The PDK used here is IHP SG13G2 with a modified .lib file: the timing, capacitance and power values were changed, while the .lef, .gds and wire RC files are unchanged. All results below are for the modified .lib, and differ from what the original PDK gives.

--- src/rtl/daq_pkg.sv ---
// ---------------------------------------------------------------------------
// daq_pkg
// Shared definitions for the DAQ frame builder: FSM state encoding, default
// framing magic bytes and the fixed header/trailer lengths.
// ---------------------------------------------------------------------------
package daq_pkg;

    typedef enum logic [2:0] {
        IDLE     = 3'd0,
        HEADER   = 3'd1,
        WAIT_SMP = 3'd2,
        SERIAL   = 3'd3,
        TRAILER  = 3'd4
    } daq_state_t;

    localparam logic [7:0] MAGIC_HDR = 8'hA5;
    localparam logic [7:0] MAGIC_TRL = 8'h5A;
    localparam int         HDR_LEN   = 8;
    localparam int         TRL_LEN   = 2;

endpackage

--- src/rtl/daq_packetizer.sv ---
// ---------------------------------------------------------------------------
// daq_packetizer
// Builds one DAQ frame per trigger for the TCP TX FIFO:
//   8-byte header | data_number sample sets (2 bytes per enabled channel,
//   MSB first, channel 0 upward) | 2-byte trailer (magic, overrun count).
//
// Ports
//   clk           system clock
//   sys_rst       synchronous active-high reset
//   trigger_cmd   one-cycle start pulse (ignored while busy)
//   data_number   sample sets per frame, latched at trigger
//   channel_ctrl  channel enable mask, latched at trigger
//   adc_valid     adc_data carries a new sample set
//   adc_data      channel i at [SAMPLE_W*i +: SAMPLE_W]
//   tx_full       downstream almost-full; blocks byte launch
//   tx_data       registered output byte
//   tx_wr         registered byte strobe, one cycle per byte
//   busy          high while a frame is in progress
// ---------------------------------------------------------------------------
module daq_packetizer #(
    parameter int         NUM_CH    = 8,
    parameter int         SAMPLE_W  = 16,
    parameter logic [7:0] MAGIC_HDR = daq_pkg::MAGIC_HDR,
    parameter logic [7:0] MAGIC_TRL = daq_pkg::MAGIC_TRL
) (
    input  logic                       clk,
    input  logic                       sys_rst,
    input  logic                       trigger_cmd,
    input  logic [31:0]                data_number,
    input  logic [NUM_CH-1:0]          channel_ctrl,
    input  logic                       adc_valid,
    input  logic [NUM_CH*SAMPLE_W-1:0] adc_data,
    input  logic                       tx_full,
    output logic [7:0]                 tx_data,
    output logic                       tx_wr,
    output logic                       busy
);
    import daq_pkg::*;

    localparam int CH_W = (NUM_CH > 1) ? $clog2(NUM_CH) : 1;

    // ------------------------------------------------------------------
    // State
    // ------------------------------------------------------------------
    daq_state_t                 state_q, state_d;
    logic [2:0]                 byte_idx_q, byte_idx_d;    // header/trailer byte index
    logic [31:0]                num_q, num_d;
    logic [31:0]                remaining_q, remaining_d;
    logic [NUM_CH-1:0]          mask_q, mask_d;
    logic [NUM_CH-1:0]          done_q, done_d;            // channels already sent this set
    logic                       lo_q, lo_d;                // 0: next byte is MSB, 1: LSB
    logic [15:0]                frame_cnt_q, frame_cnt_d;
    logic [7:0]                 ovr_cnt_q, ovr_cnt_d;
    logic [7:0]                 ovr_frz_q, ovr_frz_d;      // overrun count frozen for trailer
    logic [7:0]                 tx_data_q, tx_data_d;
    logic                       tx_wr_q, tx_wr_d;
    logic                       busy_q, busy_d;
    logic [NUM_CH*SAMPLE_W-1:0] smp_q;

    // ------------------------------------------------------------------
    // Channel selection
    // ------------------------------------------------------------------
    logic [NUM_CH-1:0]   pend;
    logic [NUM_CH-1:0]   sel_onehot;
    logic [NUM_CH-1:0]   pend_after;
    logic [CH_W-1:0]     ch_sel;
    logic [SAMPLE_W-1:0] cur_smp;
    logic                snap_en;

    assign pend = mask_q & ~done_q;

    // Lowest pending channel wins; scanning downward lets the lowest
    // index overwrite any higher one.
    always_comb begin
        ch_sel = '0;
        for (int i = NUM_CH - 1; i >= 0; i--) begin
            if (pend[i]) begin
                ch_sel = CH_W'(i);
            end
        end
    end

    assign sel_onehot = NUM_CH'(1) << ch_sel;
    // Channels still owed after the one currently being serialised.
    assign pend_after = pend & ~sel_onehot;
    assign cur_smp    = smp_q[ch_sel*SAMPLE_W +: SAMPLE_W];

    // ------------------------------------------------------------------
    // Header / trailer byte muxes
    // ------------------------------------------------------------------
    logic [7:0] hdr_byte;
    logic [7:0] trl_byte;
    logic [7:0] mask_byte;

    assign mask_byte = 8'(mask_q);

    always_comb begin
        hdr_byte = MAGIC_HDR;
        case (byte_idx_q)
            3'd0:    hdr_byte = MAGIC_HDR;
            3'd1:    hdr_byte = frame_cnt_q[15:8];
            3'd2:    hdr_byte = frame_cnt_q[7:0];
            3'd3:    hdr_byte = mask_byte;
            3'd4:    hdr_byte = num_q[31:24];
            3'd5:    hdr_byte = num_q[23:16];
            3'd6:    hdr_byte = num_q[15:8];
            default: hdr_byte = num_q[7:0];
        endcase
    end

    assign trl_byte = byte_idx_q[0] ? ovr_frz_q : MAGIC_TRL;

    // ------------------------------------------------------------------
    // Next-state logic
    // ------------------------------------------------------------------
    always_comb begin
        state_d     = state_q;
        byte_idx_d  = byte_idx_q;
        num_d       = num_q;
        remaining_d = remaining_q;
        mask_d      = mask_q;
        done_d      = done_q;
        lo_d        = lo_q;
        frame_cnt_d = frame_cnt_q;
        ovr_cnt_d   = ovr_cnt_q;
        ovr_frz_d   = ovr_frz_q;
        tx_data_d   = tx_data_q;
        tx_wr_d     = 1'b0;
        snap_en     = 1'b0;

        // A sample set arriving while bytes are being pushed out has nowhere
        // to go; it is dropped and only counted.
        if (adc_valid && (state_q == HEADER || state_q == SERIAL || state_q == TRAILER)
                && ovr_cnt_q != 8'hFF) begin
            ovr_cnt_d = ovr_cnt_q + 8'd1;
        end

        case (state_q)
            IDLE: begin
                // busy_q covers the cycle after the last trailer byte, when
                // the FSM is already back in IDLE but the frame is still
                // reported as busy.
                if (trigger_cmd && !busy_q) begin
                    num_d       = data_number;
                    remaining_d = data_number;
                    mask_d      = channel_ctrl;
                    ovr_cnt_d   = 8'd0;
                    byte_idx_d  = 3'd0;
                    state_d     = HEADER;
                end
            end

            HEADER: begin
                if (!tx_full) begin
                    tx_wr_d    = 1'b1;
                    tx_data_d  = hdr_byte;
                    byte_idx_d = byte_idx_q + 3'd1;
                    if (byte_idx_q == 3'(HDR_LEN - 1)) begin
                        byte_idx_d = 3'd0;
                        if (num_q == 32'd0 || mask_q == '0) begin
                            ovr_frz_d = ovr_cnt_d;
                            state_d   = TRAILER;
                        end else begin
                            state_d   = WAIT_SMP;
                        end
                    end
                end
            end

            WAIT_SMP: begin
                if (adc_valid) begin
                    snap_en = 1'b1;
                    done_d  = '0;
                    lo_d    = 1'b0;
                    state_d = SERIAL;
                end
            end

            SERIAL: begin
                if (!tx_full) begin
                    tx_wr_d = 1'b1;
                    if (!lo_q) begin
                        tx_data_d = cur_smp[15:8];
                        lo_d      = 1'b1;
                    end else begin
                        tx_data_d = cur_smp[7:0];
                        lo_d      = 1'b0;
                        done_d    = done_q | sel_onehot;
                        if (pend_after == '0) begin
                            remaining_d = remaining_q - 32'd1;
                            if (remaining_q == 32'd1) begin
                                ovr_frz_d = ovr_cnt_d;
                                state_d   = TRAILER;
                            end else begin
                                state_d   = WAIT_SMP;
                            end
                        end
                    end
                end
            end

            TRAILER: begin
                if (!tx_full) begin
                    tx_wr_d    = 1'b1;
                    tx_data_d  = trl_byte;
                    byte_idx_d = byte_idx_q + 3'd1;
                    if (byte_idx_q == 3'(TRL_LEN - 1)) begin
                        byte_idx_d  = 3'd0;
                        frame_cnt_d = frame_cnt_q + 16'd1;
                        state_d     = IDLE;
                    end
                end
            end

            default: begin
                state_d = IDLE;
            end
        endcase

        // Hold busy through the cycle carrying the final byte.
        busy_d = (state_d != IDLE) || tx_wr_d;
    end

    // ------------------------------------------------------------------
    // Registers
    // ------------------------------------------------------------------
    always_ff @(posedge clk) begin
        if (sys_rst) begin
            state_q     <= IDLE;
            byte_idx_q  <= 3'd0;
            num_q       <= 32'd0;
            remaining_q <= 32'd0;
            mask_q      <= '0;
            done_q      <= '0;
            lo_q        <= 1'b0;
            frame_cnt_q <= 16'd0;
            ovr_cnt_q   <= 8'd0;
            ovr_frz_q   <= 8'd0;
            tx_data_q   <= 8'd0;
            tx_wr_q     <= 1'b0;
            busy_q      <= 1'b0;
        end else begin
            state_q     <= state_d;
            byte_idx_q  <= byte_idx_d;
            num_q       <= num_d;
            remaining_q <= remaining_d;
            mask_q      <= mask_d;
            done_q      <= done_d;
            lo_q        <= lo_d;
            frame_cnt_q <= frame_cnt_d;
            ovr_cnt_q   <= ovr_cnt_d;
            ovr_frz_q   <= ovr_frz_d;
            tx_data_q   <= tx_data_d;
            tx_wr_q     <= tx_wr_d;
            busy_q      <= busy_d;
        end
    end

    // Sample snapshot needs no reset: it is only read after being loaded.
    always_ff @(posedge clk) begin
        if (snap_en) begin
            smp_q <= adc_data;
        end
    end

    assign tx_data = tx_data_q;
    assign tx_wr   = tx_wr_q;
    assign busy    = busy_q;

endmodule
--- config.mk ---
export PLATFORM = ihp-sg13g2
export DESIGN_NAME = daq_packetizer
export DESIGN_NICKNAME = d
export VERILOG_FILES = /design/src/rtl/daq_pkg.sv /design/src/rtl/daq_packetizer.sv
export SDC_FILE = /design/constraint.sdc
export NUM_CORES = 1
export LEC_CHECK = 0
export ABC_AREA = 1
export BUFFER_PORTS_ARGS = -buffer_cell sg13g2_buf_2
export CAP_MARGIN = 20
export CORE_MARGIN = 24
export CORE_UTILIZATION = 45
export DETAILED_ROUTE_END_ITERATION = 8
export GPL_ROUTABILITY_DRIVEN = 0
export LIB_FILES = /design/modified/sg13g2_stdcell_typ_1p20V_25C.lib
export PLACE_DENSITY_LB_ADDON = 0.08
export SYNTH_ARGS = -nofsm -noshare
export SYNTH_HDL_FRONTEND = slang
export SYNTH_SLANG_ARGS = --single-unit
export TNS_END_PERCENT = 10
--- constraint.sdc ---
create_clock -name clk -period 3.1 [get_ports clk]
set_input_delay 0.31 -clock clk [delete_from_list [all_inputs] [get_ports clk]]
set_output_delay 0.31 -clock clk [all_outputs]
set_load 0.05 [all_outputs]
--- ihp-sg13g2_excerpts/config.mk ---
# Excerpt of ihp-sg13g2/config.mk
# A value set with ?= is a default, which the design's own settings replace.
export DONT_USE_CELLS += \
sg13g2_lgcp_1 \
sg13g2_sighold \
sg13g2_slgcp_1 \
sg13g2_dfrbp_2
export IO_PLACER_V ?= Metal2
export IO_PLACER_H ?= Metal3
export MIN_ROUTING_LAYER    ?= Metal2
export MAX_ROUTING_LAYER    ?= Metal5
--- ihp-sg13g2_excerpts/tech.lef ---
# Excerpt of ihp-sg13g2/lef/sg13g2_tech.lef
LAYER Metal1
  TYPE ROUTING ;
  DIRECTION HORIZONTAL ;
  PITCH 0.42 ;
  WIDTH 0.16 ;
END Metal1
LAYER Metal2
  TYPE ROUTING ;
  DIRECTION VERTICAL ;
  PITCH 0.48 ;
  WIDTH 0.20 ;
END Metal2
LAYER Metal3
  TYPE ROUTING ;
  DIRECTION HORIZONTAL ;
  PITCH 0.42 ;
  WIDTH 0.20 ;
END Metal3
LAYER Metal4
  TYPE ROUTING ;
  DIRECTION VERTICAL ;
  PITCH 0.48 ;
  WIDTH 0.20 ;
END Metal4
LAYER Metal5
  TYPE ROUTING ;
  DIRECTION HORIZONTAL ;
  PITCH 0.42 ;
  WIDTH 0.20 ;
END Metal5
# Excerpt of ihp-sg13g2/lef/sg13g2_stdcell.lef
SITE CoreSite
  CLASS CORE ;
  SIZE 0.48 BY 3.78 ;
END CoreSite
--- ihp-sg13g2_excerpts/setRC.tcl ---
# Excerpt of ihp-sg13g2/setRC.tcl
# kohm/um and pF/um, for estimates until the routed wires are extracted.
set_layer_rc -layer Metal2 -resistance 2.53519E-03 -capacitance 1.69121E-04
set_layer_rc -layer Metal3 -resistance 1.54329E-03 -capacitance 1.82832E-04
set_layer_rc -layer Metal4 -resistance 6.31424E-04 -capacitance 1.66454E-04
set_layer_rc -layer Metal5 -resistance 6.84051E-04 -capacitance 8.57431E-05
set_wire_rc -signal -resistance 2.07259E-03 -capacitance 1.73072E-04
set_wire_rc -clock -resistance 2.48603E-03 -capacitance 1.44812E-04
--- ihp-sg13g2_excerpts/modified/cells.lib ---
/* modified .lib: these are not the original PDK's values */
/* An excerpt, not the whole library; the values are the modified ones that the flow read. It holds,
   for a selection of cell families, the type with the most instances after synthesis of run 1. Some
   cells of the worst setup path after synthesis of run 1 are included. Some of that path's arcs
   have their delay table, with only the index points near the path's slews and loads. The other
   tables are samples, cut to their first index points. Other cells, attributes and tables are
   omitted. */
/* /design/modified/sg13g2_stdcell_typ_1p20V_25C.lib (modified) */
library (sg13g2_stdcell_typ_1p20V_25C) {
  delay_model : table_lookup;
  capacitive_load_unit (1,pf);
  leakage_power_unit : "1pW";
  time_unit : "1ns";
  voltage_unit : "1V";
  input_threshold_pct_fall : 50;
  input_threshold_pct_rise : 50;
  nom_voltage : 1.2;
  output_threshold_pct_fall : 50;
  output_threshold_pct_rise : 50;
  slew_lower_threshold_pct_fall : 20;
  slew_lower_threshold_pct_rise : 20;
  slew_upper_threshold_pct_fall : 80;
  slew_upper_threshold_pct_rise : 80;
  power_lut_template (POWER_7x7ds1) {
    variable_1 : input_transition_time;
    variable_2 : total_output_net_capacitance;
  }
  lu_table_template (TIMING_DELAY_7x7ds1) {
    variable_1 : input_net_transition;
    variable_2 : total_output_net_capacitance;
  }
  power_lut_template (passive_POWER_7x1ds1) {
    variable_1 : input_transition_time;
  }
  cell (sg13g2_a21oi_1) {
    area : 9.072;
    cell_leakage_power : 133.938;
    pin (Y) {
      direction : "output";
      function : "!((A1*A2)+B1)";
      timing () {
        related_pin : "A1";
        timing_sense : negative_unate;
        timing_type : combinational;
        cell_rise (TIMING_DELAY_7x7ds1) {
          index_1 ("0.0186, 0.0966");
          index_2 ("0.001, 0.0234, 0.039");
          values ( \
            "0.0717726, 0.273416, 0.411166", \
            "0.111151, 0.323078, 0.461477" \
          );
        }
      }
    }
    pin (A1) {
      direction : "input";
      capacitance : 0.00346601;
      rise_capacitance : 0.00343381;
      fall_capacitance : 0.00349821;
    }
    pin (A2) {
      direction : "input";
      capacitance : 0.00350691;
      rise_capacitance : 0.00356019;
      fall_capacitance : 0.00345363;
    }
    pin (B1) {
      direction : "input";
      capacitance : 0.00331003;
      rise_capacitance : 0.00339112;
      fall_capacitance : 0.00322896;
    }
  }
  cell (sg13g2_and2_1) {
    area : 9.072;
    cell_leakage_power : 132.106;
    pin (X) {
      direction : "output";
      function : "(A*B)";
      timing () {
        related_pin : "A";
        timing_sense : positive_unate;
        timing_type : combinational;
        cell_rise (TIMING_DELAY_7x7ds1) {
          index_1 ("0.0186, 0.0966");
          index_2 ("0.001, 0.0234, 0.039");
          values ( \
            "0.0967943, 0.19722, 0.261026", \
            "0.143791, 0.245638, 0.309333" \
          );
        }
      }
    }
    pin (A) {
      direction : "input";
      capacitance : 0.00315277;
      rise_capacitance : 0.00315502;
      fall_capacitance : 0.00315052;
    }
    pin (B) {
      direction : "input";
      capacitance : 0.00314479;
      rise_capacitance : 0.00321098;
      fall_capacitance : 0.0030786;
    }
  }
  cell (sg13g2_buf_1) {
    area : 7.2576;
    cell_leakage_power : 127.968;
    pin (X) {
      direction : "output";
      function : "A";
    }
    pin (A) {
      direction : "input";
      capacitance : 0.00224076;
      rise_capacitance : 0.0022698;
      fall_capacitance : 0.00221171;
    }
  }
  cell (sg13g2_buf_8) {
    area : 23.5872;
    pin (X) {
      direction : "output";
      function : "A";
      timing () {
        related_pin : "A";
        timing_sense : positive_unate;
        timing_type : combinational;
        cell_rise (TIMING_DELAY_7x7ds1) {
          index_1 ("0.0966, 0.174");
          index_2 ("0.001, 0.1872");
          values ( \
            "0.121782, 0.218004", \
            "0.153759, 0.252533" \
          );
        }
      }
    }
    pin (A) {
      direction : "input";
      capacitance : 0.00848012;
      rise_capacitance : 0.00862176;
      fall_capacitance : 0.00833849;
    }
  }
  cell (sg13g2_dfrbpq_1) {
    area : 48.9888;
    cell_leakage_power : 571.778;
    pin (Q) {
      direction : "output";
      function : "IQ";
      timing () {
        related_pin : "CLK";
        timing_sense : non_unate;
        timing_type : rising_edge;
        cell_fall (TIMING_DELAY_7x7ds1) {
          index_1 ("0.0186, 0.0966");
          index_2 ("0.001, 0.0234");
          values ( \
            "0.214456, 0.290674", \
            "0.266733, 0.343126" \
          );
        }
      }
    }
    pin (CLK) {
      direction : "input";
      capacitance : 0.00307434;
      rise_capacitance : 0.00329598;
      fall_capacitance : 0.00281577;
      internal_power () {
        rise_power (passive_POWER_7x1ds1) {
          index_1 ("0.0186, 0.0966, 0.174");
          values ( \
            "0.00972118, 0.00938124, 0.00940447" \
          );
        }
      }
    }
    pin (D) {
      direction : "input";
      capacitance : 0.00157578;
      rise_capacitance : 0.00156458;
      fall_capacitance : 0.00158699;
    }
    pin (RESET_B) {
      direction : "input";
      capacitance : 0.00564619;
      rise_capacitance : 0.00565721;
      fall_capacitance : 0.005637;
    }
    ff (IQ,IQN) {
      clear : "RESET_B'";
      clocked_on : "CLK";
      next_state : "D";
    }
  }
  cell (sg13g2_inv_1) {
    area : 5.4432;
    cell_leakage_power : 67.4134;
    pin (Y) {
      direction : "output";
      function : "!(A)";
    }
    pin (A) {
      direction : "input";
      capacitance : 0.00367034;
      rise_capacitance : 0.00373658;
      fall_capacitance : 0.00360411;
    }
  }
  cell (sg13g2_inv_4) {
    area : 10.8864;
    pin (Y) {
      direction : "output";
      function : "!(A)";
      timing () {
        related_pin : "A";
        timing_sense : negative_unate;
        timing_type : combinational;
        cell_rise (TIMING_DELAY_7x7ds1) {
          index_1 ("0.0186, 0.0966");
          index_2 ("0.001, 0.0936");
          values ( \
            "0.028407, 0.143496", \
            "0.0528122, 0.215601" \
          );
        }
      }
    }
    pin (A) {
      direction : "input";
      capacitance : 0.014363;
      rise_capacitance : 0.0146205;
      fall_capacitance : 0.0141053;
    }
  }
  cell (sg13g2_mux2_1) {
    area : 18.144;
    cell_leakage_power : 376.899;
    pin (X) {
      direction : "output";
      function : "(!S*A0)+(S*A1)";
      timing () {
        related_pin : "A0";
        timing_sense : positive_unate;
        timing_type : combinational;
        cell_rise (TIMING_DELAY_7x7ds1) {
          index_1 ("0.0186, 0.0966, 0.174");
          index_2 ("0.001, 0.0234");
          values ( \
            "0.074652, 0.141382", \
            "0.108209, 0.175254", \
            "0.131045, 0.198933" \
          );
        }
      }
      internal_power () {
        related_pin : "S";
        rise_power (POWER_7x7ds1) {
          index_1 ("0.0186, 0.0966, 0.174");
          index_2 ("0.001, 0.0234, 0.039");
          values ( \
            "0.00989368, 0.0103085, 0.0103385", \
            "0.00979412, 0.0101879, 0.0102516", \
            "0.00976011, 0.0100768, 0.0101439" \
          );
        }
      }
    }
    pin (A0) {
      direction : "input";
      capacitance : 0.00294738;
      rise_capacitance : 0.00299239;
      fall_capacitance : 0.00290236;
    }
    pin (A1) {
      direction : "input";
      capacitance : 0.00305769;
      rise_capacitance : 0.00310251;
      fall_capacitance : 0.00301286;
    }
    pin (S) {
      direction : "input";
      capacitance : 0.00535333;
      rise_capacitance : 0.00540239;
      fall_capacitance : 0.00530427;
    }
  }
  cell (sg13g2_nand2_1) {
    area : 7.2576;
    cell_leakage_power : 150.304;
    pin (Y) {
      direction : "output";
      function : "!(A*B)";
    }
    pin (A) {
      direction : "input";
      capacitance : 0.00372285;
      rise_capacitance : 0.00377666;
      fall_capacitance : 0.00366904;
    }
    pin (B) {
      direction : "input";
      capacitance : 0.00384177;
      rise_capacitance : 0.00399388;
      fall_capacitance : 0.00368966;
    }
  }
  cell (sg13g2_nand2_2) {
    area : 10.8864;
    pin (Y) {
      direction : "output";
      function : "!(A*B)";
      timing () {
        related_pin : "A";
        timing_sense : negative_unate;
        timing_type : combinational;
        cell_fall (TIMING_DELAY_7x7ds1) {
          index_1 ("0.0186, 0.0966, 0.174");
          index_2 ("0.001, 0.0468");
          values ( \
            "0.0333108, 0.154184", \
            "0.058397, 0.203862", \
            "0.0725513, 0.247012" \
          );
        }
      }
    }
    pin (A) {
      direction : "input";
      capacitance : 0.00721319;
      rise_capacitance : 0.00733264;
      fall_capacitance : 0.00709375;
    }
    pin (B) {
      direction : "input";
      capacitance : 0.00736994;
      rise_capacitance : 0.00767848;
      fall_capacitance : 0.0070614;
    }
  }
  cell (sg13g2_nor2_1) {
    area : 7.2576;
    cell_leakage_power : 133.507;
    pin (Y) {
      direction : "output";
      function : "!(A+B)";
      timing () {
        related_pin : "B";
        timing_sense : negative_unate;
        timing_type : combinational;
        cell_fall (TIMING_DELAY_7x7ds1) {
          index_1 ("0.0966, 0.174");
          index_2 ("0.001, 0.0234, 0.039");
          values ( \
            "0.0518358, 0.143737, 0.188629", \
            "0.0654523, 0.184988, 0.237826" \
          );
        }
      }
    }
    pin (A) {
      direction : "input";
      capacitance : 0.00276702;
      rise_capacitance : 0.00274108;
      fall_capacitance : 0.00279295;
    }
    pin (B) {
      direction : "input";
      capacitance : 0.00265634;
      rise_capacitance : 0.00272342;
      fall_capacitance : 0.00258926;
    }
  }
  cell (sg13g2_o21ai_1) {
    area : 9.072;
    cell_leakage_power : 120.308;
    pin (Y) {
      direction : "output";
      function : "!((A1+A2)*B1)";
      timing () {
        related_pin : "A1";
        timing_sense : negative_unate;
        timing_type : combinational;
        cell_rise (TIMING_DELAY_7x7ds1) {
          index_1 ("0.0186, 0.0966");
          index_2 ("0.001, 0.0234, 0.039");
          values ( \
            "0.0655047, 0.219154, 0.324364", \
            "0.0934413, 0.250911, 0.356399" \
          );
        }
      }
      internal_power () {
        related_pin : "B1";
        rise_power (POWER_7x7ds1) {
          index_1 ("0.0186, 0.0966, 0.174");
          index_2 ("0.001, 0.0234");
          values ( \
            "0.00210589, 0.0027445", \
            "0.00191518, 0.002451", \
            "0.00209956, 0.00227113" \
          );
        }
      }
    }
    pin (A1) {
      direction : "input";
      capacitance : 0.00394471;
      rise_capacitance : 0.00405309;
      fall_capacitance : 0.00383634;
    }
    pin (A2) {
      direction : "input";
      capacitance : 0.0039085;
      rise_capacitance : 0.00412722;
      fall_capacitance : 0.00368978;
    }
    pin (B1) {
      direction : "input";
      capacitance : 0.00375527;
      rise_capacitance : 0.00386056;
      fall_capacitance : 0.00364998;
    }
  }
  cell (sg13g2_or4_1) {
    area : 14.5152;
    cell_leakage_power : 208.503;
    pin (X) {
      direction : "output";
      function : "(A+B+C+D)";
      timing () {
        related_pin : "A";
        timing_sense : positive_unate;
        timing_type : combinational;
        cell_rise (TIMING_DELAY_7x7ds1) {
          index_1 ("0.0186, 0.0966, 0.174");
          index_2 ("0.001, 0.0234, 0.039");
          values ( \
            "0.079709, 0.161885, 0.214024", \
            "0.130543, 0.212539, 0.264695", \
            "0.165671, 0.249124, 0.30109" \
          );
        }
      }
    }
    pin (A) {
      direction : "input";
      capacitance : 0.00269136;
      rise_capacitance : 0.00270506;
      fall_capacitance : 0.00267767;
    }
    pin (B) {
      direction : "input";
      capacitance : 0.00259704;
      rise_capacitance : 0.00263354;
      fall_capacitance : 0.00256054;
    }
    pin (C) {
      direction : "input";
      capacitance : 0.00256297;
      rise_capacitance : 0.00261598;
      fall_capacitance : 0.00250996;
    }
    pin (D) {
      direction : "input";
      capacitance : 0.00247758;
      rise_capacitance : 0.00258603;
      fall_capacitance : 0.00236913;
    }
  }
  cell (sg13g2_tiehi) {
    area : 7.2576;
    cell_leakage_power : 116.713;
    pin (L_HI) {
      direction : "output";
      function : "1";
    }
  }
  cell (sg13g2_xnor2_1) {
    area : 14.5152;
    cell_leakage_power : 196.715;
    pin (Y) {
      direction : "output";
      function : "!(A^B)";
      timing () {
        related_pin : "A";
        timing_sense : non_unate;
        timing_type : combinational;
        cell_rise (TIMING_DELAY_7x7ds1) {
          index_1 ("0.0186, 0.0966");
          index_2 ("0.001, 0.0234, 0.039");
          values ( \
            "0.0505884, 0.173366, 0.257003", \
            "0.0762022, 0.203282, 0.287257" \
          );
        }
      }
    }
    pin (A) {
      direction : "input";
      capacitance : 0.00517205;
      rise_capacitance : 0.00520258;
      fall_capacitance : 0.00514151;
    }
    pin (B) {
      direction : "input";
      capacitance : 0.00468125;
      rise_capacitance : 0.00470084;
      fall_capacitance : 0.00466165;
    }
  }
}
(results with the modified .lib)
## Word level (Yosys, flattened, before mapping)

Cells that the tools add are included.
Widths: inputs -> output; s select.

| operators by class | value |
|---|---|
| add/subtract/negate cells | 4 |
| multiply operators | 0 |
| divide/modulo/power cells | 0 |
| $lt $le $gt $ge | 0 |
| equal/unequal tests | 23 |
| shift-type cells | 2 |
| multiplexer cells | 61 |
| bitwise gates (word level) | 6 |
| reduce and logical (&&, ||, !) cells | 28 |

Operator list:

| operator | number |
|---|---|
| $mux 8 | 18 |
| $mux 32 | 4 |
| $shiftx 128x8->16 | 1 |
| $mux 3 | 24 |
| $pmux 32 s2 | 1 |
| $pmux 8 s7 | 1 |
| $eq 32x1->1 const B | 1 |
| $logic_not 32->1 | 1 |
| $pmux 8 s2 | 2 |
| $sub 32x1->32 const B | 1 |
| $pmux 8 s3 | 1 |
| $add 16x1->16 const B | 1 |
| $and 8x8->8 | 2 |
| $logic_not 8->1 | 2 |
| $not 8->8 | 2 |
| $eq 3x3->1 const B | 5 |
| $pmux 3 s5 | 1 |
| $eq 3x2->1 const B | 4 |
| $ne 2x2->1 const B | 6 |
| $reduce_and 4->1 | 3 |
| $pmux 3 s3 | 1 |
| $reduce_bool 3->1 | 3 |
| $add 8x1->8 const B | 1 |
| $ne 2x1->1 const B | 4 |
| 18 further kinds | 34 |

| word-level totals | value |
|---|---|
| register bits after elaboration | 257 |
| bits in latches | 0 |
| bits in writable memories | 0 |
| bits in read-only memories | 0 |
| input bits | 173 |
| output and inout bits | 10 |
| memories kept | 0 |

## Depth between registers and ports, before layout

Gate-level depths: netlist of run 1.

| logic depth | value |
|---|---|
| depth in word-level cells | 20 |
| gate-level depth with buffers | 20 |

## Worst setup path after synthesis of run 1

OpenSTA, ideal clock, no wires.

| path | value |
|---|---|
| kind | flip-flop to flip-flop |
| start | register mask_q[1], in the netlist mask_byte[1] |
| end | register remaining_q[29] |
| data arrival time | 2.002 ns |
| required time | 2.927 ns |
| slack | 0.925 ns |
| stages on the path, launching flop included | 21 |
| path buffers | 3 |
| period minus slack after synthesis | 2.175 ns |
| cell sequence | dfrbpq_1 > inv_4 > nor2_2 > inv_4 > nand2_2 > inv_2 > nand3_1 > buf_4 > nor3_2 > nor2_1 > nor2_1 > nand2_1 > nor2_1 > nand2_2 > nor3_2 > buf_8 > nor2_2 > buf_8 > nor2b_2 > nor2_2 > nor2_2 |

| between the ends | value |
|---|---|
| word-level cells in the longest chain between the ends | 9 |

RTL lines:

| element | RTL line | text |
|---|---|---|
| start: declaration | daq_packetizer.sv:49 | `logic [NUM_CH-1:0] mask_q, mask_d;` |
| start signal: assignment | daq_packetizer.sv:247 | `mask_q <= mask_d;` |
| $and 8x8->8 (*) | daq_packetizer.sv:70 | `assign pend = mask_q & ~done_q;` |
| $mux 3 (2 in a row) | daq_packetizer.sv:77 | `if (pend[i]) begin` |
| $shl 1x3->8 | daq_packetizer.sv:83 | `assign sel_onehot = NUM_CH'(1) << ch_sel;` |
| $not 8->8 | daq_packetizer.sv:85 | `assign pend_after = pend & ~sel_onehot;` |
| $and 8x8->8 (*) | daq_packetizer.sv:85 |  |
| $logic_not 8->1 (*) | daq_packetizer.sv:189 | `if (pend_after == '0) begin` |
| $ne 2x1->1 (no source line) (*) | n/a |  |
| $reduce_and 5->1 (no source line) (*) | n/a |  |
| end signal: assignment | daq_packetizer.sv:246 | `remaining_q <= remaining_d;` |
| end: declaration | daq_packetizer.sv:48 | `logic [31:0] remaining_q, remaining_d;` |

Every way passes the cells marked *; elsewhere a longest branch is shown, timed or not.
A chain may end at the register's enable or synchronous reset.

## Worst setup path in the final report of run 1

| path | value |
|---|---|
| start | register mask_q[4], in the netlist mask_byte[4] |
| end | register tx_data_q[0], in the netlist tx_data[0] |

| between the ends | value |
|---|---|
| word-level cells in the longest chain between the ends | 10 |

RTL lines:

| element | RTL line | text |
|---|---|---|
| $and 8x8->8 | daq_packetizer.sv:70 |  |
| $mux 3 (5 in a row) | daq_packetizer.sv:77 |  |
| $shiftx 128x8->16 | daq_packetizer.sv:86 | `assign cur_smp = smp_q[ch_sel*SAMPLE_W +: SAMPLE_W];` |
| $mux 8 | daq_packetizer.sv:182 | `if (!lo_q) begin` |
| $mux 8 | daq_packetizer.sv:180 | `if (!tx_full) begin` |
| $pmux 8 s3 | daq_packetizer.sv:138 | `case (state_q)` |
| end signal: assignment | daq_packetizer.sv:253 | `tx_data_q <= tx_data_d;` |
| end: declaration | daq_packetizer.sv:55 | `logic [7:0] tx_data_q, tx_data_d;` |

No other way between the ends. The select of a mux whose other input is x is not followed.

## Use of the excerpt's cells after synthesis of run 1

Cells by type:

| cell type | number | area of all instances (µm²) |
|---|---|---|
| dfrbpq_1 | 257 | 12,590.1 |
| o21ai_1 | 180 | 1,633.0 |
| nor2_1 | 167 | 1,212.0 |
| inv_1 | 146 | 794.7 |
| nand2_1 | 145 | 1,052.4 |
| a21oi_1 | 98 | 889.1 |
| mux2_1 | 97 | 1,760.0 |
| buf_1 | 56 | 406.4 |
| xnor2_1 | 16 | 232.2 |
| nand2_2 | 10 | 108.9 |
| buf_8 | 5 | 117.9 |
| inv_4 | 3 | 32.7 |
| and2_1 | 3 | 27.2 |
| or4_1 | 1 | 14.5 |
| tiehi | 1 | 7.3 |
| other types (23) | 375 | 3,778.8 |
| total | 1,560 | 24,657.1 |

## Slew, load and delay along the worst setup path after synthesis of run 1

OpenSTA, ideal clock, no wires.

| start of the path | value |
|---|---|
| kind | flip-flop to flip-flop |
| clock arrival at the launching flip-flop | 0.0000 ns |

Arcs:

| cell type | timing arc | transitions | input slew (ns) | fanout | load capacitance (pF) | arc delay (ns) |
|---|---|---|---|---|---|---|
| dfrbpq_1 | CLK->Q | rise->fall | 0.0000 | 2 | 0.0168 | 0.2557 |
| inv_4 | A->Y | fall->rise | 0.0831 | 3 | 0.0114 | 0.0660 |
| nor2_2 | B->Y | rise->fall | 0.0523 | 2 | 0.0179 | 0.0668 |
| inv_4 | A->Y | fall->rise | 0.0567 | 3 | 0.0154 | 0.0619 |
| nand2_2 | A->Y | rise->fall | 0.0510 | 4 | 0.0188 | 0.0945 |
| inv_2 | A->Y | fall->rise | 0.0908 | 2 | 0.0079 | 0.0785 |
| nand3_1 | B->Y | rise->fall | 0.0625 | 1 | 0.0035 | 0.1004 |
| buf_4 | A->X | fall->fall | 0.0726 | 10 | 0.0327 | 0.1438 |
| nor3_2 | A->Y | fall->rise | 0.0532 | 2 | 0.0062 | 0.1249 |
| nor2_1 | B->Y | rise->fall | 0.1007 | 1 | 0.0026 | 0.0592 |
| nor2_1 | B->Y | fall->rise | 0.0380 | 1 | 0.0038 | 0.0695 |
| nand2_1 | A->Y | rise->fall | 0.0640 | 1 | 0.0026 | 0.0610 |
| nor2_1 | B->Y | fall->rise | 0.0434 | 2 | 0.0108 | 0.1226 |
| nand2_2 | A->Y | rise->fall | 0.1308 | 3 | 0.0101 | 0.0960 |
| nor3_2 | C->Y | fall->rise | 0.0727 | 1 | 0.0086 | 0.1171 |
| buf_8 | A->X | rise->rise | 0.1168 | 6 | 0.0221 | 0.1411 |
| nor2_2 | B->Y | rise->fall | 0.0378 | 5 | 0.0205 | 0.0638 |
| buf_8 | A->X | fall->fall | 0.0654 | 10 | 0.0405 | 0.1292 |
| nor2b_2 | A->Y | fall->rise | 0.0416 | 1 | 0.0052 | 0.0598 |
| nor2_2 | B->Y | rise->fall | 0.0526 | 1 | 0.0050 | 0.0414 |
| nor2_2 | B->Y | fall->rise | 0.0472 | 1 | 0.0016 | 0.0485 |

| at the end point | value |
|---|---|
| data arrival time | 2.0017 ns |
| required time | 2.9271 ns |
| slack | 0.9254 ns |

(results with the modified .lib)
==> impl_metrics.tcl, run 1 <==
set metrics [dict create \
    syn_to_final_growth_pct 23.0 \
    rows 61 \
    root_buffer "buf_8" \
    setup_viol 0 \
    hold_end "smp_q[87]" \
    cp_max_fo 8 \
    drt_wl_total_um 55600 \
    cp.arrival_ns 3.09 \
    regArea_mm2 0.0126 \
    top_layer_used "Metal5" \
    io_pins 183 \
    metal3WireLength_um 25500 \
    wl_metal2_um 28400 \
    ys_ff_latch 257 \
    grt_use_total_pct 8.98 \
    wl_metal4_um 1730 \
    multi_input_area_mm2 0.0103 \
    r2r_setup_slack_ns 0.25 \
    max-clock-path-buffers 3 \
    switching_share_pct 21.5 \
    rsz0062_at_grt "false" \
    period_share_pct 91.8 \
    p_total_w 0.00839 \
    min_from "adc_data[87]" \
    crit_slowest_cell "nand4_1" \
    crit_top_cell "buf_1" \
    post_dp_cell_area_mm2 0.0282 \
    tightest_slew_ns 0.514 \
    hold_path_class "primary input to flop" \
    stdcell_area_mm2 0.0303 \
    critPathTopFamily "simple AND/OR/NAND/NOR gates" \
    crit_buf_inv 5 \
    ant_nets 0 \
    initialDrtViolationCount 683 \
    synth_cells 1560 \
    wl_per_cell_um 26.7 \
    seqPwrFrac_pct 50.9 \
    crit_path_cell_trace "inv_2, nor2_2, inv_1, nor2b_1, o21ai_1, buf_1, nor2_2, buf_1, buf_1, nand2_1, nand4_1, and2_1, nor3_1, nor2_1" \
    drv_cap 0 \
    numPortBuffers 182 \
    worstSkewPairLatency_ns 0.43 \
    overflow 0 \
    holdPathStages 3 \
    antenna_found_initial 0 \
    die_h_um 282 \
    synth_area_leaders "dfrbpq_1 (51%), mux2_1 (7.1%), o21ai_1 (6.6%)" \
    finalClockSkew_ns 0.0188 \
    outcome "finished clean" \
    avgSynthCellArea_um2 15.8 \
    dp_hpwl_um 45500 \
    die_w_um 282 \
    critPathKind "flop to flop" \
    drv_fanout 0 \
    nets 2250 \
    power_frac_comb_pct 11.1 \
    yosys_warnings 1 \
    switchingPower_w 0.00180 \
    slew_violations 0 \
    start_util_pct 45.7 \
    drc_errors 0 \
    viasPerCell 5.51 \
    p_int_w 0.00658 \
    cp-start-kind "flop" \
    cp-end-kind "flop" \
    hold_viol 0 \
    critPathMaxStageDelay_ns 0.33 \
    crit_required_ns 3.35 \
    r2r_start "mask_byte[4]" \
    dr_total_vias 11500 \
    first_pass_iters 4 \
    grt_max_degree 9 \
    cts-buffers-inserted 42 \
    synth_top_area_cell "dfrbpq_1" \
    peakVddDrop_mv 9.59 \
    grt_pass1_vias 12100 \
    tns_ns 0 \
    dieArea_mm2 0.0796 \
    synth_top_area_share_pct 51.1 \
    fill_cells 3000 \
    cts_tree "built" \
    htree_levels 3 \
    rr_worst_depth 14 \
    clkSlewWorstSetupHoldPaths_ns 0.04 \
    yosysSeqAreaShare_pct 51.1 \
    p_per_area_mw_per_mm2 277 \
    grt_first_pass_wirelength_um 83600 \
    period_minus_slack_ns 2.85 \
    p_clk_share_pct 38.0 \
    drive_above_1_share_pct 14.7 \
    fmax_mhz 351 \
    p_leak_nw 2990 \
    clkSinkCount 257 \
    n_antenna_cell 0 \
    synth_cell_types 38 \
    taps 0 \
    worstReg2RegEnd "tx_data[0]" \
    max_slew_margin_pct 79.5 \
    core_area_mm2 0.0539 \
    synthesis.area_mm2 0.0247 \
]
[worst register-to-register path: cells and delay by family, from the launching register on]
family	cells	stage delay [ns]
and+or+nand+nor	8	1.19
DFF	1	0.29
AOI/OAI and AO/OA	1	0.25
buffers and inverters	5	0.93
[area by class of cell]
cell class / instances / area share, %
clock inverters: 1 / 0.0179
multi-input cells: 1059 / 34.1
repair buffers: 303 / 8.45
inverters: 157 / 2.92
clock buffers: 50 / 6.83
tie cells: 257 / 6.15
flip-flops and latches: 257 / 41.5
[cells by family after synthesis]
kind of cell / count (synthesis) / share of synthesized area, %
AOI/OAI and AO/OA: 303 / 11.4
and+or+nand+nor: 642 / 22.4
muxes: 97 / 7.14
other: 1 / 0.0294
xor gates and xnor gates: 17 / 1.00
DFF: 257 / 51.1
buffers and inverters: 243 / 6.95
[through the flow]
| step | util, % | hold slack [ns] | instances | setup WS, ns |
|---|---|---|---|---|
| 3_3_place_gp | 52.4 | 0.390 | 2030 | 0.281 |
| 5_1_grt | 56.3 | 0.0566 | 2084 | 0.00150 |
| 6_report | 56.3 | 0.101 | 2084 | 0.255 |
| 3_5_place_dp | 52.4 | 0.391 | 2030 | 0.160 |
| 2_1_floorplan | - | 0.373 | 1816 | 0.925 |
| 4_1_cts | 56.2 | 0.0721 | 2081 | 0.142 |
[worst max-delay path by stage]
stage | start | to | slack [ns] | cells past startpoint
after floorplan | mask_byte[1] | remaining_q[29] | 0.93 | 20
after global placement | mask_byte[5] | remaining_q[22] | 0.28 | 17
after detailed placement | mask_byte[2] | remaining_q[22] | 0.16 | 17
after CTS | mask_byte[2] | remaining_q[22] | 0.14 | 17
after global routing | mask_byte[1] | remaining_q[21] | 0.002 | 18
final | mask_byte[4] | tx_data[0] | 0.25 | 14
[Yosys cell counts (all sizes together)]
master	number
a21oi	98
xnor2	16
o21ai	180
tiehi	1
or3	1
nand2	155
nand2b	12
nor2b	108
and3	2
mux2	97
inv	157
nor3	111
a221oi	6
nand3	25
nand4	14
or2	1
buf	85
nor2	190
and2	3
dlygate4sd2	1
a21o	3
or4	1
dfrbpq	257
xor2	1
a22oi	16
and4	2
nor4	14
nand3b	3
[power by group through the flow]
stage / Clock (W) / Combinational [W] / Sequential [W]
after floorplan: 0 / 0.000613 / 0.00428
after global placement: 0 / 0.000902 / 0.00431
after detailed placement: 0 / 0.000912 / 0.00432
after CTS: 0.00322 / 0.000917 / 0.00427
after global routing: 0.00333 / 0.00104 / 0.00429
final: 0.00318 / 0.000930 / 0.00427
[cell usage in the layout, fill, tap and decap left out, types with 2 or more instances in the layout]
cell type	Yosys	layout
dfrbpq_1	257	257
tiehi	1	257
buf_2	11	192
o21ai_1	180	180
nor2_1	167	167
inv_1	146	147
nand2_1	145	145
buf_1	56	109
nor3_1	101	101
nor2b_1	100	100
a21oi_1	98	98
mux2_1	97	97
buf_16	0	41
nand3_1	25	25
nor2_2	23	23
xnor2_1	16	16
a22oi_1	16	16
nand4_1	14	14
nor4_1	13	13
nand2b_1	12	12
nand2_2	10	10
nor3_2	10	10
buf_8	5	9
inv_2	8	8
nor2b_2	8	8
a221oi_1	6	6
inv_4	3	3
nand3b_1	3	3
a21o_1	3	3
and2_1	3	3
and4_1	2	2
and3_1	2	2
buf_4	13	2
[sequential cells by signal (all words and copies together), names as in the netlist, 8 cells and up]
register and count:
done_q 8, frame_cnt_q 16, mask_byte 8, num_q 32
ovr_cnt_q 8, ovr_frz_q 8, remaining_q 32, smp_q 128
tx_data 8
[per-layer routing]
| layer | up-vias | GRT usage (%) |
|---|---|---|
| Metal1 | 6164 | - |
| Metal2 | 5067 | 21.5 |
| Metal3 | 239 | 14.9 |
| Metal5 | - | 0 |
| Metal4 | 4 | 0.139 |
[what timing repair did]
item / CTS / global route
endpoints found under the setup margin: 0 / 31
hold buffers: 0 / 0
setup buffers: 0 / 3
resized for setup: 0 / 2
Power figures use the tool's default switching activity.
==> inputs of run 2 (changes only) <==
- REMOVE_ABC_BUFFERS: unset -> 1
(results with the modified .lib)
==> run 2 against run 1 <==
  * Clock skew decreased by 0.010 ns
  * Design area increased by 0.20%
  * Highest routed layer is now Metal4
  * Combinational power increased by 2%
  * Critical path depth increased by 3
  * Maximum frequency decreased by 2.0%
  * Worst setup slack got worse by 0.059 ns
  * Sequential power about the same
  * Clock power about the same
==> impl_metrics.tcl, run 2 (synthesized netlist as in run 1, its figures left out) <==
set metrics [dict create \
    taps 0 \
    holdPathStages 3 \
    rsz0062_at_grt "true" \
    numPortBuffers 182 \
    dr_total_vias 11500 \
    wl_metal4_um 2020 \
    post_dp_cell_area_mm2 0.0282 \
    crit_required_ns 3.32 \
    period_minus_slack_ns 2.90 \
    die_h_um 282 \
    drv_fanout 0 \
    first_pass_iters 4 \
    final_cells 2088 \
    cp_max_fo 8 \
    ant_nets 0 \
    antenna_found_initial 0 \
    cts_tree "built" \
    metal3WireLength_um 25800 \
    reg.largest.list "smp_q: 128 flops, num_q: 32 flops, remaining_q: 32 flops" \
    worstSkewPairLatency_ns 0.42 \
    rr_worst_depth 17 \
    wl_per_cell_um 26.7 \
    outcome "finished clean" \
    grt_pass1_vias 11900 \
    cp-end-kind "flop" \
    finalClockSkew_ns 0.00833 \
    start_util_pct 45.7 \
    peakVddDrop_mv 7.37 \
    fmax_mhz 344 \
    cp-start-kind "flop" \
    drv_cap 0 \
    rows 61 \
    tightest_slew_ns 0.589 \
    dieArea_mm2 0.0796 \
    top_layer_used "Metal4" \
    cp.arrival_ns 3.13 \
    setup_viol 0 \
    hold_viol 0 \
    r2r_setup_slack_ns 0.20 \
    drt_wl_total_um 55700 \
    die_w_um 282 \
    p_total_w 0.00839 \
    htree_levels 3 \
    largest_reg_flops 128 \
    max_slew_margin_pct 76.5 \
    post-place-ws_ns 0.103 \
    core_area_mm2 0.0539 \
    clkSlewWorstSetupHoldPaths_ns 0.04 \
    max-clock-path-buffers 3 \
    setup_ws_ns 0.196 \
    final_cell_mix "dfrbpq_1 (257), tiehi (257), buf_2 (189)" \
    drive_above_1_share_pct 14.8 \
    root_buffer "buf_8" \
    n_antenna_cell 0 \
    clkSinkCount 257 \
    viasPerCell 5.51 \
    regMostFlops "smp_q" \
    dp_hpwl_um 45200 \
    overflow 0 \
    p_leak_nw 2960 \
    final_core_util_pct 56.4 \
    critPathKind "flop to flop" \
    place_inst 2032 \
    cts-buffers-inserted 42 \
    grt_use_total_pct 8.93 \
    syn_to_final_growth_pct 23.2 \
    grt_first_pass_wirelength_um 82800 \
    stdcell_area_mm2 0.0304 \
    initialDrtViolationCount 578 \
    slew_violations 0 \
    drc_errors 0 \
    p_per_area_mw_per_mm2 276 \
    hold_path_class "primary input to flop" \
    grt_max_degree 9 \
    wl_metal2_um 27900 \
    io_pins 183 \
    period_share_pct 93.7 \
    nets 2254 \
]
[run 2: cell count changes in the layout (fill, tap and decap cells not counted)]
| cell | before | now |
|---|---|---|
| inv_2 | 8 | 9 |
| buf_1 | 109 | 114 |
| inv_1 | 147 | 146 |
| nand2_1 | 145 | 144 |
| nor3_1 | 101 | 100 |
| buf_8 | 9 | 10 |
| nand2_2 | 10 | 11 |
| buf_2 | 192 | 189 |
| buf_4 | 2 | 3 |
| nor3_2 | 10 | 11 |
[run 2: path summary, 6_finish.rpt]
check | from | endpoint
setup / recovery | mask_byte[5] | remaining_q[3]
hold / removal | adc_data[79] | smp_q[79]
setup reg to reg | mask_byte[5] | remaining_q[3]
hold reg to reg | smp_q[121] | smp_q[121]
[run 2: stage by stage]
stage | TNS [ns] | hold slack, ns
CTS | 0 | 0.0523
global route | -0.0951 | 0.0500
detailed placement | 0 | 0.389
finish | 0 | 0.101
global placement | 0 | 0.390
floorplan | -397.96 | 0.375
[run 2: power by group]
| group | total, W | internal (W) | switching [W] |
|---|---|---|---|
| Clock | 0.00318 | 0.00210 | 0.00108 |
| Combinational | 0.000946 | 0.000324 | 0.000622 |
| Sequential | 0.00427 | 0.00416 | 0.000108 |
| Total | 0.00839 | 0.00658 | 0.00181 |
[run 2: metal layers]
layer,GRT usage (%),up-vias
Metal4,0.373,0
Metal1,-,6158
Metal5,0,-
Metal2,20.9,5089
Metal3,15.0,262
[run 2: cell type report]
class,instances,area [um^2]
Clock buffer,50,2070
Inverter,157,887
Multi-Input combinational cell,1059,10400
Clock inverter,1,5.44
Timing Repair Buffer,307,2610
Fill cell,3048,23500
Sequential cell,257,12600
Tie cell,257,1870
[run 2: worst max-delay path, cell delays in order (launching register included)]
cell,delay [ns]
dfrbpq_1,0.30
inv_1,0.11
nor2_1,0.06
nor2_1,0.11
nor2b_1,0.20
o21ai_1,0.13
buf_8,0.15
nor3_2,0.14
nor2_1,0.08
nor2_1,0.10
nand2_1,0.07
nor2_1,0.14
nand2_2,0.11
nor3_2,0.28
buf_4,0.27
buf_1,0.24
nor3_1,0.09
nor3_1,0.13
[run 2: repair_timing]
| item | in CTS | in global routing |
|---|---|---|
| hold buffers | 0 | 0 |
| gates resized for setup | 0 | 6 |
| setup buffers | 0 | 5 |
| endpoints found under the setup margin | 0 | 29 |
